[src/rtl/debounce_edge_det_if.sv]
// ============================================================================
// Module   : debounce_edge_det_if
// Purpose  : Signal bundle between a debounce/edge-detect block and its user.
// Revision : 1.0 - initial release
// ============================================================================
`default_nettype none

interface debounce_edge_det_if #(
  parameter int CNT_W = 8
);
  logic             d_i;
  logic             cnt_clr_i;
  logic             level_o;
  logic             rise_o;
  logic             fall_o;
  logic [CNT_W-1:0] edge_cnt_o;
  logic             cnt_sat_o;

  modport master (
    output d_i,
    output cnt_clr_i,
    input  level_o,
    input  rise_o,
    input  fall_o,
    input  edge_cnt_o,
    input  cnt_sat_o
  );

  modport slave (
    input  d_i,
    input  cnt_clr_i,
    output level_o,
    output rise_o,
    output fall_o,
    output edge_cnt_o,
    output cnt_sat_o
  );
endinterface

`default_nettype wire

[src/rtl/debounce_edge_det.sv]
// ============================================================================
// Module   : debounce_edge_det
// Purpose  : Synchronise, debounce and edge-detect one raw asynchronous input.
// Revision : 1.0 - initial release
// ============================================================================
`default_nettype none

module debounce_edge_det #(
  parameter int SYNC_STAGES     = 2,
  parameter int DEBOUNCE_CYCLES = 4,
  parameter int CNT_W           = 8
) (
  input  wire logic            clk,
  input  wire logic            reset,
  debounce_edge_det_if.slave   bus
);

  localparam int          c_CW       = (DEBOUNCE_CYCLES > 1) ? $clog2(DEBOUNCE_CYCLES) : 1;
  localparam logic [c_CW-1:0] c_LAST = c_CW'(DEBOUNCE_CYCLES - 1);
  localparam logic [c_CW-1:0] c_ONE  = c_CW'(1);
  localparam bit          c_ONE_SHOT = (DEBOUNCE_CYCLES == 1);

  typedef enum logic [1:0] {
    ST_LOW       = 2'd0,
    ST_RISE_PEND = 2'd1,
    ST_HIGH      = 2'd2,
    ST_FALL_PEND = 2'd3
  } state_t;

  logic [SYNC_STAGES-1:0] r_sync;
  logic                   w_s;
  state_t                 r_state;
  logic [c_CW-1:0]        r_cnt;
  logic                   r_level;
  logic                   r_rise;
  logic                   r_fall;
  logic [CNT_W-1:0]       r_edge_cnt;
  logic [CNT_W-1:0]       w_edge_cnt_nxt;
  logic                   r_sat;

  // ------------------------------------------------------------------------
  // Synchroniser chain: bit 0 captures the raw input.
  // ------------------------------------------------------------------------
  always_ff @(posedge clk or negedge reset) begin
    if (!reset) begin
      r_sync <= '0;
    end else begin
      r_sync <= {r_sync[SYNC_STAGES-2:0], bus.d_i};
    end
  end

  assign w_s = r_sync[SYNC_STAGES-1];

  // ------------------------------------------------------------------------
  // Debounce FSM. r_cnt counts consecutive samples of w_s that disagree with
  // the accepted level; a disagreeing run of DEBOUNCE_CYCLES flips the level.
  // ------------------------------------------------------------------------
  always_ff @(posedge clk or negedge reset) begin
    if (!reset) begin
      r_state <= ST_LOW;
      r_cnt   <= '0;
      r_level <= 1'b0;
      r_rise  <= 1'b0;
      r_fall  <= 1'b0;
    end else begin
      r_rise <= 1'b0;
      r_fall <= 1'b0;
      case (r_state)
        ST_LOW: begin
          if (w_s) begin
            if (c_ONE_SHOT) begin
              r_state <= ST_HIGH;
              r_level <= 1'b1;
              r_rise  <= 1'b1;
              r_cnt   <= '0;
            end else begin
              r_state <= ST_RISE_PEND;
              r_cnt   <= c_ONE;
            end
          end
        end
        ST_RISE_PEND: begin
          if (!w_s) begin
            r_state <= ST_LOW;
            r_cnt   <= '0;
          end else if (r_cnt == c_LAST) begin
            r_state <= ST_HIGH;
            r_level <= 1'b1;
            r_rise  <= 1'b1;
            r_cnt   <= '0;
          end else begin
            r_cnt <= r_cnt + c_ONE;
          end
        end
        ST_HIGH: begin
          if (!w_s) begin
            if (c_ONE_SHOT) begin
              r_state <= ST_LOW;
              r_level <= 1'b0;
              r_fall  <= 1'b1;
              r_cnt   <= '0;
            end else begin
              r_state <= ST_FALL_PEND;
              r_cnt   <= c_ONE;
            end
          end
        end
        ST_FALL_PEND: begin
          if (w_s) begin
            r_state <= ST_HIGH;
            r_cnt   <= '0;
          end else if (r_cnt == c_LAST) begin
            r_state <= ST_LOW;
            r_level <= 1'b0;
            r_fall  <= 1'b1;
            r_cnt   <= '0;
          end else begin
            r_cnt <= r_cnt + c_ONE;
          end
        end
        default: begin
          r_state <= ST_LOW;
          r_cnt   <= '0;
        end
      endcase
    end
  end

  // ------------------------------------------------------------------------
  // Rising-edge counter. A clear coinciding with a rise pulse keeps that edge.
  // ------------------------------------------------------------------------
  always_comb begin
    w_edge_cnt_nxt = r_edge_cnt;
    if (bus.cnt_clr_i) begin
      w_edge_cnt_nxt = r_rise ? CNT_W'(1) : '0;
    end else if (r_rise && !(&r_edge_cnt)) begin
      w_edge_cnt_nxt = r_edge_cnt + CNT_W'(1);
    end
  end

  always_ff @(posedge clk or negedge reset) begin
    if (!reset) begin
      r_edge_cnt <= '0;
      r_sat      <= 1'b0;
    end else begin
      r_edge_cnt <= w_edge_cnt_nxt;
      r_sat      <= &w_edge_cnt_nxt;
    end
  end

  assign bus.level_o    = r_level;
  assign bus.rise_o     = r_rise;
  assign bus.fall_o     = r_fall;
  assign bus.edge_cnt_o = r_edge_cnt;
  assign bus.cnt_sat_o  = r_sat;

endmodule

`default_nettype wire

[src/flat_wrapper.sv]
// flat-port wrapper written by rule: the top's interface ports become plain ports
module debounce_edge_det_flat 
#(
  parameter int SYNC_STAGES     = 2,
  parameter int DEBOUNCE_CYCLES = 4,
  parameter int CNT_W           = 8
)
  (clk, reset, bus_d_i, bus_cnt_clr_i, bus_level_o, bus_rise_o, bus_fall_o, bus_edge_cnt_o, bus_cnt_sat_o);
  debounce_edge_det_if #(.CNT_W(CNT_W)) bus_i ();
  input  wire logic clk;
  input  wire logic reset;
  input wire logic [$bits(bus_i.d_i)-1:0] bus_d_i;
  input wire logic [$bits(bus_i.cnt_clr_i)-1:0] bus_cnt_clr_i;
  output wire logic [$bits(bus_i.level_o)-1:0] bus_level_o;
  output wire logic [$bits(bus_i.rise_o)-1:0] bus_rise_o;
  output wire logic [$bits(bus_i.fall_o)-1:0] bus_fall_o;
  output wire logic [$bits(bus_i.edge_cnt_o)-1:0] bus_edge_cnt_o;
  output wire logic [$bits(bus_i.cnt_sat_o)-1:0] bus_cnt_sat_o;
  assign bus_i.d_i = bus_d_i;
  assign bus_i.cnt_clr_i = bus_cnt_clr_i;
  assign bus_level_o = bus_i.level_o;
  assign bus_rise_o = bus_i.rise_o;
  assign bus_fall_o = bus_i.fall_o;
  assign bus_edge_cnt_o = bus_i.edge_cnt_o;
  assign bus_cnt_sat_o = bus_i.cnt_sat_o;
  debounce_edge_det #(.SYNC_STAGES(SYNC_STAGES), .DEBOUNCE_CYCLES(DEBOUNCE_CYCLES), .CNT_W(CNT_W)) u_core (.clk(clk), .reset(reset), .bus(bus_i));
endmodule
[config.mk]
export PLATFORM = ihp-sg13g2
export DESIGN_NAME = debounce_edge_det_flat
export DESIGN_NICKNAME = d
export VERILOG_FILES = /design/src/rtl/debounce_edge_det_if.sv /design/src/rtl/debounce_edge_det.sv /design/src/flat_wrapper.sv
export SDC_FILE = /design/constraint.sdc
export NUM_CORES = 1
export LEC_CHECK = 0
export ABC_AREA = 1
export CORE_AREA = 25 25 88 91
export DETAILED_ROUTE_END_ITERATION = 8
export DIE_AREA = 0 0 113 116
export DONT_BUFFER_PORTS = 1
export PLACE_DENSITY = 0.67
export SYNTH_ARGS = -nofsm -noshare
export SYNTH_HDL_FRONTEND = slang
export SYNTH_SLANG_ARGS = --single-unit
[constraint.sdc]
create_clock -name clk -period 1 [get_ports clk]
set_clock_uncertainty 0.2 [all_clocks]
set_input_delay 0.25 -clock clk [delete_from_list [all_inputs] [get_ports clk]]
set_output_delay 0.25 -clock clk [all_outputs]
set_load 0.005 [all_outputs]
Word level (Yosys, flattened, before mapping)
Cells that the tools add are included.
{"block": "word_totals", "reg_bits": 18, "out_inout_bits": 12}
{"block": "op_classes", "add_sub_neg": 2, "eq_ne": 12, "n_mux": 25, "n_reduce_logical": 9}
{"op": "2-to-1 mux 2 bit", "n": 10}
{"op": "2-to-1 mux 8 bit", "n": 2}
{"op": "case mux 2 bit (4 select lines)", "n": 2}
{"op": "AND reduction 8 bit", "n": 2}
{"op": "2-to-1 mux 1 bit", "n": 10}
{"op": "adder 8 x 1 -> 8 bit, second input constant", "n": 1}
{"op": "inequality test 2 x 1 -> 1 bit, second input constant", "n": 4}
{"op": "== test 2 bit, second input constant", "n": 3}
{"op": "AND reduction 5 bit", "n": 1}
{"op": "inequality test 2 bit, second input constant", "n": 2}
{"op": "AND reduction 4 bit", "n": 1}
{"op": "inequality test 3 x 1 -> 1 bit, second input constant", "n": 1}
{"op": "inequality test 3 bit, second input constant", "n": 1}
{"op": "adder 2 x 1 -> 2 bit, second input constant", "n": 1}
{"op": "== test 2 x 1 -> 1 bit, second input constant", "n": 1}
{"op": "zero test 2 bit", "n": 1}
{"op": "case mux 1 bit (2 select lines)", "n": 1}
{"op": "AND reduction 2 bit", "n": 1}
{"op": "nonzero test 2 bit", "n": 1}
{"op": "logical AND 1 bit", "n": 1}
{"op": "zero test 1 bit", "n": 1}

Longest topological paths before layout
Gate-level depths: netlist (run 1).
{"block": "logic_depth", "depth_word": 6, "mapped_depth": 9, "mapped_depth_nobuf": 9}

Least setup slack after synthesis (run 1)
Ideal clock, no wire load.
{"block": "synth_path", "kind": "register to register", "start": "register u_core.r_edge_cnt[0] (netlist: u_core.bus.edge_cnt_o[0])", "end": "register u_core.r_sat (netlist: u_core.bus.cnt_sat_o)", "setup_time_ns": 0.122, "arrival_ns": 0.778, "required_time_ns": 0.678, "path_slack_ns": -0.100, "path_stages_with_launch": 9, "path_buffers": 0, "cell_sequence": "dfrbpq_1 > nand3_1 > nor2_2 > nand3_1 > inv_2 > nand2_2 > a21oi_2 > nand3_1 > nor2_1"}
{"block": "synth_between", "elab_chain_len": 6, "word_cells_on_any_way": 7}
{"element": "from (decl)", "line": "debounce_edge_det.sv:37", "source": "logic [CNT_W-1:0] r_edge_cnt;"}
{"element": "from (signal assigned)", "line": "debounce_edge_det.sv:146", "source": "r_edge_cnt <= w_edge_cnt_nxt;"}
{"element": "branches (longest 3 deep; another with adder 8 x 1 -> 8 bit)"}
{"element": "2-to-1 mux 8 bit *", "line": "debounce_edge_det.sv:136", "source": "end else if (r_rise && !(&r_edge_cnt)) begin"}
{"element": "2-to-1 mux 8 bit *", "line": "debounce_edge_det.sv:134", "source": "if (bus.cnt_clr_i) begin"}
{"element": "AND reduction 8 bit *", "line": "debounce_edge_det.sv:147", "source": "r_sat <= &w_edge_cnt_nxt;"}
{"element": "to (signal assigned)", "line": "debounce_edge_det.sv:147"}
{"element": "to (decl)", "line": "debounce_edge_det.sv:39", "source": "logic r_sat;"}
Mark *: on every way between the ends.
A chain may end at the register's enable or synchronous reset.

Final worst setup path (run 1)
{"block": "layout_path", "start": "register u_core.r_edge_cnt[2] (netlist: u_core.bus.edge_cnt_o[2])", "end": "register u_core.r_sat (netlist: u_core.bus.cnt_sat_o)"}
Same word-level chain as after synthesis.

==> results of run 1 <==
==> what timing repair did <==
item                                    in CTS  in global routing
pin swaps                                    7                 15
hold buffers                                 1                  1
hold endpoints to repair                    23                 22
setup buffers                                7                  6
resized for setup                           10                 17
endpoints found under the setup margin      10                 17
==> cell usage after synthesis, drive strengths merged <==
master,instances
inv,19
dfrbpq,18
nor2,16
nand2,14
a21oi,5
nand3,5
nor2b,2
nor3,2
o21ai,2
a21o,1
a221oi,1
and2,1
nand2b,1
nand3b,1
nand4,1
xnor2,1
==> worst paths after layout <==
kind	to	slack [ps]	cells past startpoint
worst max-delay path	u_core.bus.cnt_sat_o$_DFF_PN0_	-190	8
worst min-delay path	u_core.r_sync[0]$_DFF_PN0_	-40	0
worst max register to register	u_core.bus.cnt_sat_o$_DFF_PN0_	-190	8
worst min register to register	u_core.r_sync[1]$_DFF_PN0_	0	0
max in group asynchronous	u_core.bus.edge_cnt_o[2]$_DFF_PN0_	620	0
min in group clk	u_core.r_sync[1]$_DFF_PN0_	0	0
==> layout by cell type, fill, tap and decap left out <==
| cell type | Yosys | routed |
|---|---|---|
| dfrbpq_1 | 18 | 12 |
| nand2b_1 | 1 | 1 |
| a21oi_1 | 4 | 2 |
| dfrbpq_2 | 0 | 6 |
| inv_2 | 1 | 4 |
| o21ai_1 | 2 | 2 |
| nor2_1 | 14 | 6 |
| nor2_2 | 2 | 10 |
| nor2b_1 | 2 | 2 |
| buf_2 | 0 | 13 |
| nor3_1 | 2 | 2 |
| a21oi_2 | 1 | 3 |
| xnor2_1 | 1 | 1 |
| nand4_1 | 1 | 1 |
| a21o_1 | 1 | 1 |
| nand3b_1 | 1 | 1 |
| a221oi_1 | 1 | 1 |
| nand3_1 | 5 | 5 |
| and2_1 | 1 | 1 |
| nand2_2 | 2 | 5 |
| inv_1 | 18 | 17 |
| nand2_1 | 12 | 9 |
| dlygate4sd3_1 | 0 | 2 |
| buf_1 | 0 | 27 |
==> critical path: stages, from the launching register on <==
cell and delay, ps:
dfrbpq_1 190, nand3_1 110, nor2_2 100, nand3_1 130, inv_2 50, nand2_2 70, a21oi_2 80, nand3_1 90
nor2_1 60
==> through the flow <==
step	power, uW	cell area [um^2]
finish	1610	1880
global route	1700	1880
CTS	1580	1770
detailed placement	1320	1620
global placement	1310	1620
floorplan	1260	1460
==> power breakdown <==
part	internal [uW]	switching [uW]
Combinational	94.7	104
Clock	105	152
Sequential	1110	43.8
==> registers in the layout (all words and copies together) (netlist names) <==
register               flops
u_core.bus.fall_o          1
u_core.r_state             2
u_core.r_cnt               2
u_core.bus.cnt_sat_o       1
u_core.bus.level_o         1
u_core.r_sync              2
u_core.bus.edge_cnt_o      8
u_core.bus.rise_o          1
==> area by class of cell <==
| type | count | area [um^2] |
|---|---|---|
| Timing Repair Buffer | 37 | 301 |
| Clock inverter | 2 | 10.9 |
| Clock buffer | 5 | 45.4 |
| Multi-Input combinational cell | 53 | 517 |
| Sequential cell | 18 | 893 |
| Inverter | 19 | 111 |
| Fill cell | 246 | 2130 |
==> cells by family (layout without fill, tap and decap cells) <==
group	Yosys count	after routing	share of synthesized area (%)
AOI/OAI and AO/OA	9	9	6.62
xor gates and xnor gates	1	1	0.999
buffers and inverters	19	63	7.24
DFF	18	18	60.7
and+or+nand+nor	43	43	24.5
==> metal layers <==
metal / part of all wire (%) / global-route usage [%] / vias up
Metal1: - / - / 379
Metal2: 60 / 8.05 / 274
Metal3: 38 / 4.51 / 16
Metal4: 2.1 / 0 / 0
Metal5: 0 / 0 / -
==> run summary, run 1 <==
Fin crit share - 119%
Pwr per Cell Area - 860 nW/um^2
Worst setup EP type - flop
Total track usage - 3.05%
Worst-Skew Late Latency - 190 ps
Fin util - 46.8%
GR Overflow Total - 0
CTS sink count - 18
Final slew viol count - 0
Layout area overhead - 29.2%
Share of cells above drive strength 1 - 30.6%
Worst rel slew slack - 93.4%
Kind of critical path - flop to flop
Outcome - finished, violations left
I/O pin count - 16
Critical path startpoint - u_core.bus.edge_cnt_o[2]$_DFF_PN0_
Hold_ws - -44.5 ps
Pre-CTS WS - -158 ps
CTS clk-pin slew, worst paths - 60 ps
Maxcap violations - 0
FF+latch count, synth - 18
Die height - 116 um
Min Tclk post-route - 1190 ps
Metal4 routed WL - 55 um
Vias - 669
CTS max path bufs - 2
Reg2Reg Launch Point - u_core.bus.edge_cnt_o[2]$_DFF_PN0_
Achievable frequency - 841 MHz
Num CTS Buffers - 5
WP data required - 880 ps
Final std cells w/o fill - 134
Pleak - 0.140 uW
Largest net degree at the start of global routing - 19
Peak VDD IR - 0.00398 V
Die W - 113 um
CTS tree - done
Vias per cell - 4.99
Placer congestion estimate - 0.493
Synthesized area per cell - 16.1 um^2
Core ar. - 4010 um^2
Yosys cell types - 20
First-pass GRT wire length - 4200 um
WL Metal2 - 1570 um
Gate Count Post-Synth - 90
# Taps - 0
Nets - 138
Setup TNS - -1030 ps
Post-synth top area share - 60.7%
Root Buffer - buf_2
CP Launch Type - flop
Cell Count Post-Placement - 113
Diode count - 0
Initial antenna violation count - 0
Drt initial violations - 37
DIE AREA - 13100 um^2
Failing checks - hold timing, setup timing
Post-DRT Antenna Nets - 0
Ys Warns - 1
Routed length per placed instance - 19.6 um
# rows - 17
Max-fanout violation count - 0
RSZ-0062 raised after global routing - true
Net count of the mapped netlist - 94
WL Metal3 - 1010 um
Port Buf Inserts - 0
Starting density of the core - 36.2%
Synthesized area - 1450 um^2
DRC Markers - 0
Seq/Total Area, Yosys - 60.7%
PnR worst setup slack - -190 ps
Drt first pass iters - 4
H-tree Lvls - 2
Critical path fanouts, max - 2
Actual slew at the worst max-slew pin - 166 ps
Crit path DAT - 1060 ps
Area leader, netlist - dfrbpq_1
Post-DP HPWL - 1920 um
Routed WL - 2630 um
Final setup vio count - 10
Final Hold Viols - 18
Vias in the first global route - 646
Area contributors post-synth - dfrbpq_1, nor2_1, inv_1
Worst hold path class - input port to async pin
Power figures use the tool's default switching activity.
==> run 2, diff against run 1 <==
--- a/config.mk
+++ b/config.mk
@@ -7,6 +7,7 @@
 export LEC_CHECK = 0
 export ABC_AREA = 1
 export CORE_AREA = 25 25 88 91
+export CTS_BUF_LIST = sg13g2_buf_16
 export DETAILED_ROUTE_END_ITERATION = 8
 export DIE_AREA = 0 0 113 116
 export DONT_BUFFER_PORTS = 1
==> constraint.sdc (replaced) <==
create_clock -name clk -period 1 [get_ports clk]
set_clock_uncertainty 0.2 [all_clocks]
set_input_delay 0.25 -clock clk [delete_from_list [all_inputs] [get_ports clk]]
set_output_delay 0.25 -clock clk [all_outputs]
set_load 0.05 [all_outputs]
==> run summary, run 2 (synthesis results as in run 1) <==
Peak VDD IR - 0.00692 V
Worst-Skew Late Latency - 130 ps
CP Launch Type - flop
RSZ-0062 raised after global routing - true
DRC Markers - 0
Min Tclk post-route - 1210 ps
PnR worst setup slack - -209 ps
Worst hold path class - input port to async pin
Commonest non-fill, non-tap cell in the layout - buf_1
Worst setup EP type - flop
Pleak - 0.133 uW
Cell Count Post-Placement - 116
Routed WL - 3160 um
Failing checks - setup timing
Post-DRT Antenna Nets - 0
Worst rel slew slack - 90.2%
I/O pin count - 16
Largest net degree at the start of global routing - 19
Vias per cell - 5.39
Root Buffer - buf_16
CTS clk-pin slew, worst paths - 20 ps
GR Overflow Total - 0
H-tree Lvls - 2
Nets - 138
Critical path fanouts, max - 2
CTS sink count - 18
Core ar. - 4010 um^2
Max-fanout violation count - 0
Worst R2R Path Depth - 8
Starting density of the core - 36.2%
Layout area overhead - 50.8%
Post-DP HPWL - 1980 um
CTS tree - done
Pwr per Cell Area - 1110 nW/um^2
Final std cells w/o fill - 135
CTS max path bufs - 2
Max reg flops - 8
Kind of critical path - flop to flop
Hold_ws - 13.1 ps
Area post-placement - 1690 um^2
Outcome - finished, violations left
Final setup vio count - 10
Final slew viol count - 0
Achievable frequency - 827 MHz
# rows - 17
Final Hold Viols - 0
Pre-CTS WS - -219 ps
Drt initial violations - 58
Diode count - 0
# Taps - 0
Placer congestion estimate - 0.490
Crit path DAT - 1020 ps
Actual slew at the worst max-slew pin - 246 ps
Share of cells above drive strength 1 - 37.0%
Maxcap violations - 0
Post-route cell area - 2190 um^2
Port Buf Inserts - 0
Num CTS Buffers - 5
Fill cell count - 215
Vias in the first global route - 733
Initial antenna violation count - 0
Drt first pass iters - 4
Die W - 113 um
First-pass GRT wire length - 4920 um
Die height - 116 um
Total track usage - 3.51%
Routed length per placed instance - 23.4 um
WP data required - 810 ps
Most frequent cells in the layout - buf_1, inv_1, dfrbpq_1, dfrbpq_2
DIE AREA - 13100 um^2
Fin crit share - 121%
Vias - 728
run 2: per-stage QoR:
step / util (%) / power, uW / TNS [ps]
final: 54.7 / 2430 / -1270
after CTS: 53.2 / 2420 / -1030
after floorplan: - / 1320 / -809
after global placement: 42.2 / 1380 / -717
after detailed placement: 42.2 / 1390 / -869
after global routing: 54.7 / 2510 / -1980
run 2: layout make-up:
cell class | count | area (um^2) | area share, %
Inverter | 19 | 112 | 5.13
Multi-Input combinational cell | 53 | 519 | 23.7
Timing Repair Buffer | 37 | 419 | 19.1
Clock buffer | 5 | 227 | 10.3
Sequential cell | 18 | 898 | 41.0
Clock inverter | 3 | 16.3 | 0.745
run 2: repair_timing:
item	CTS	global route
hold endpoints to repair	4	0
endpoints found under the setup margin	13	17
gates resized for setup	21	13
pin swaps	6	3
setup buffers	7	4
hold buffers	3	0
run 2: path summary, 6_finish.rpt:
check / startpoint / end / slack (ps)
min reg2reg: u_core.r_state[0]$_DFFE_PN0P_ / u_core.r_cnt[1]$_DFFE_PN0P_ / 120
max reg2reg: u_core.bus.edge_cnt_o[1]$_DFF_PN0_ / u_core.bus.cnt_sat_o$_DFF_PN0_ / -210
max: u_core.bus.edge_cnt_o[1]$_DFF_PN0_ / u_core.bus.cnt_sat_o$_DFF_PN0_ / -210
min in group clk: bus_cnt_clr_i / u_core.bus.cnt_sat_o$_DFF_PN0_ / 60
min: reset / u_core.r_cnt[0]$_DFFE_PN0P_ / 10
max in group asynchronous: reset / u_core.bus.edge_cnt_o[0]$_DFF_PN0_ / 560
run 2: critical path, cell delays in order (launching register included):
cell      delay (ps)
dfrbpq_2         180
nand3_1          110
nor2_2            90
nand3_1          130
inv_2             60
nand2_2           60
a21oi_2           80
nand3_1          100
nor2_1            70
run 2: power breakdown:
group	total (uW)	switching, uW	internal [uW]
registers	1200	80.6	1120
clock network	992	256	736
logic	238	122	116
run 2: per-layer routing:
layer | track usage (%) | vias to the layer above | routed length, um
Metal2 | 9.88 | 335 | 1900
Metal1 | - | 381 | -
Metal5 | 0 | - | 0
Metal4 | 0 | 0 | 69
Metal3 | 4.70 | 12 | 1190
==> run 3, diff against run 2 <==
--- a/config.mk
+++ b/config.mk
@@ -11,7 +11,7 @@
 export DETAILED_ROUTE_END_ITERATION = 8
 export DIE_AREA = 0 0 113 116
 export DONT_BUFFER_PORTS = 1
-export PLACE_DENSITY = 0.67
+export PLACE_DENSITY = 0.65
 export SYNTH_ARGS = -nofsm -noshare
 export SYNTH_HDL_FRONTEND = slang
 export SYNTH_SLANG_ARGS = --single-unit
==> constraint.sdc (replaced) <==
create_clock -name clk -period 1.4 [get_ports clk]
set_clock_uncertainty 0.2 [all_clocks]
set_input_delay 0.07 -clock clk [delete_from_list [all_inputs] [get_ports clk]]
set_output_delay 0.07 -clock clk [all_outputs]
set_load 0.05 [all_outputs]
==> run summary, run 3 (synthesis results as in run 1) <==
Pwr per Cell Area - 910 nW/um^2
Reg2Reg Launch Point - u_core.bus.edge_cnt_o[0]$_DFF_PN0_
Nets - 116
Fill cell count - 251
Worst hold path class - flop to flop
Drt initial violations - 34
DRC Markers - 0
Root Buffer - buf_16
Final setup vio count - 0
Actual slew at the worst max-slew pin - 277 ps
CP top delay family - simple AND/OR/NAND/NOR gates
Pre-CTS WS - 193 ps
GR Overflow Total - 0
Most frequent CP cell - nand3_1
Die W - 113 um
Largest net degree at the start of global routing - 19
Post-DRT Antenna Nets - 0
CTS clk-pin slew, worst paths - 20 ps
Worst setup EP type - flop
RR Endpoint - u_core.bus.cnt_sat_o$_DFF_PN0_
WP depth - 8
CP cell instances - nand3_1 > nor2_2 > nand2_2 > nand3_1 > nand3_1 > nor2_1 > nand2_1 > nor2_1
First-pass GRT wire length - 3950 um
Vias - 588
RSZ-0062 raised after global routing - false
CTS max path bufs - 2
Kind of critical path - flop to flop
WP data required - 1210 ps
Crit path DAT - 1060 ps
Post-CTS Repair Setup Buffers - 0
Post-CTS sizing - 0
Placer congestion estimate - 0.492
Critical path fanouts, max - 4
# Taps - 0
Peak VDD IR - 0.00488 V
Worst-Skew Late Latency - 130 ps
Tot Pwr - 1670 uW
Vias per cell - 5.25
Min-delay src - u_core.r_sync[1]$_DFF_PN0_
Commonest non-fill, non-tap cell in the layout - inv_1
Core ar. - 4010 um^2
I/O pin count - 16
CTS sink count - 18
Fin crit share - 89.1%
Crit path buf inv count - 0
Routed WL - 2530 um
Worst R2R Path Depth - 8
Reg2Reg Setup Slack - 150 ps
Diode count - 0
Setup TNS - 0 ps
Routed length per placed instance - 22.6 um
Min Tclk post-route - 1250 ps
Die height - 116 um
CP Launch Type - flop
Outcome - finished, final reports clean
Num CTS Buffers - 5
Initial antenna violation count - 0
Final slew viol count - 0
Crit path to - u_core.bus.cnt_sat_o$_DFF_PN0_
DIE AREA - 13100 um^2
Achievable frequency - 802 MHz
Post-DP HPWL - 1890 um
Total track usage - 2.91%
Final Hold Viols - 0
Worst path slowest cell - dfrbpq_1
Most frequent cells in the layout - inv_1, dfrbpq_1, nor2_1, nand2_1, buf_1
Port Buf Inserts - 0
CTS tree - done
Share of cells above drive strength 1 - 9.82%
Pleak - 0.145 uW
Max reg flops - 8
Starting density of the core - 36.2%
Critical path startpoint - u_core.bus.edge_cnt_o[0]$_DFF_PN0_
Crit path largest cell delay - 210 ps
H-tree Lvls - 2
PnR worst setup slack - 153 ps
# rows - 17
Drt first pass iters - 4
Max-fanout violation count - 0
Maxcap violations - 0
Vias in the first global route - 580
Worst rel slew slack - 88.9%
Layout area overhead - 26.3%
Hold_buf cts - 4
## run 3: cell types whose count changed in the layout (fill, tap and decap cells not counted), sizes merged
| cell | change |
|---|---|
| dlygate4sd3 | +1 |
| buf | -23 |
| inv | -1 |
## run 3: final cells by class
| type | instances | area (um^2) | area share [%] |
|---|---|---|---|
| flip-flops and latches | 18 | 882 | 48.0 |
| repair buffers | 15 | 145 | 7.91 |
| clock inverters | 2 | 10.9 | 0.593 |
| clock buffers | 5 | 227 | 12.4 |
| inverters | 19 | 105 | 5.73 |
| multi-input cells | 53 | 466 | 25.4 |
## run 3: through the flow
step	area, um^2	std cells	hold slack [ps]	utilization (%)
floorplan	1450	90	-97.8	-
global placement	1520	99	-97.5	37.9
detailed placement	1520	99	-97.5	37.9
CTS	1820	110	102	45.4
global route	1840	112	111	45.8
finish	1840	112	101	45.8
## run 3: worst min-delay path by stage
stage | to | cells past startpoint | slack (ps)
after floorplan | u_core.r_sync[0]$_DFF_PN0_ | 0 | -100
after global placement | u_core.r_sync[0]$_DFF_PN0_ | 0 | -100
after detailed placement | u_core.r_sync[0]$_DFF_PN0_ | 0 | -100
after CTS | u_core.r_state[1]$_DFFE_PN0P_ | 2 | 100
after global routing | u_core.r_cnt[1]$_DFFE_PN0P_ | 1 | 110
final | u_core.r_state[1]$_DFFE_PN0P_ | 2 | 100
## run 3: metal layers
layer / up-vias / wire, um / share of wire [%] / global-route usage [%]
Metal5: - / 0 / 0 / 0
Metal1: 337 / - / - / -
Metal4: 0 / 7 / 0.28 / 0
Metal2: 247 / 1510 / 60 / 7.81
Metal3: 4 / 1010 / 40 / 4.20
## run 3: where the power goes
part	total [uW]	switching [uW]	internal (uW)
sequential	850	52.6	797
combinational	126	76.7	49.2
clock	696	173	523
total	1670	302	1370
## run 3: worst min-delay path: stages (launching register included)
cell and delay [ps]:
dfrbpq_1 180, nand2_1 40, o21ai_1 40
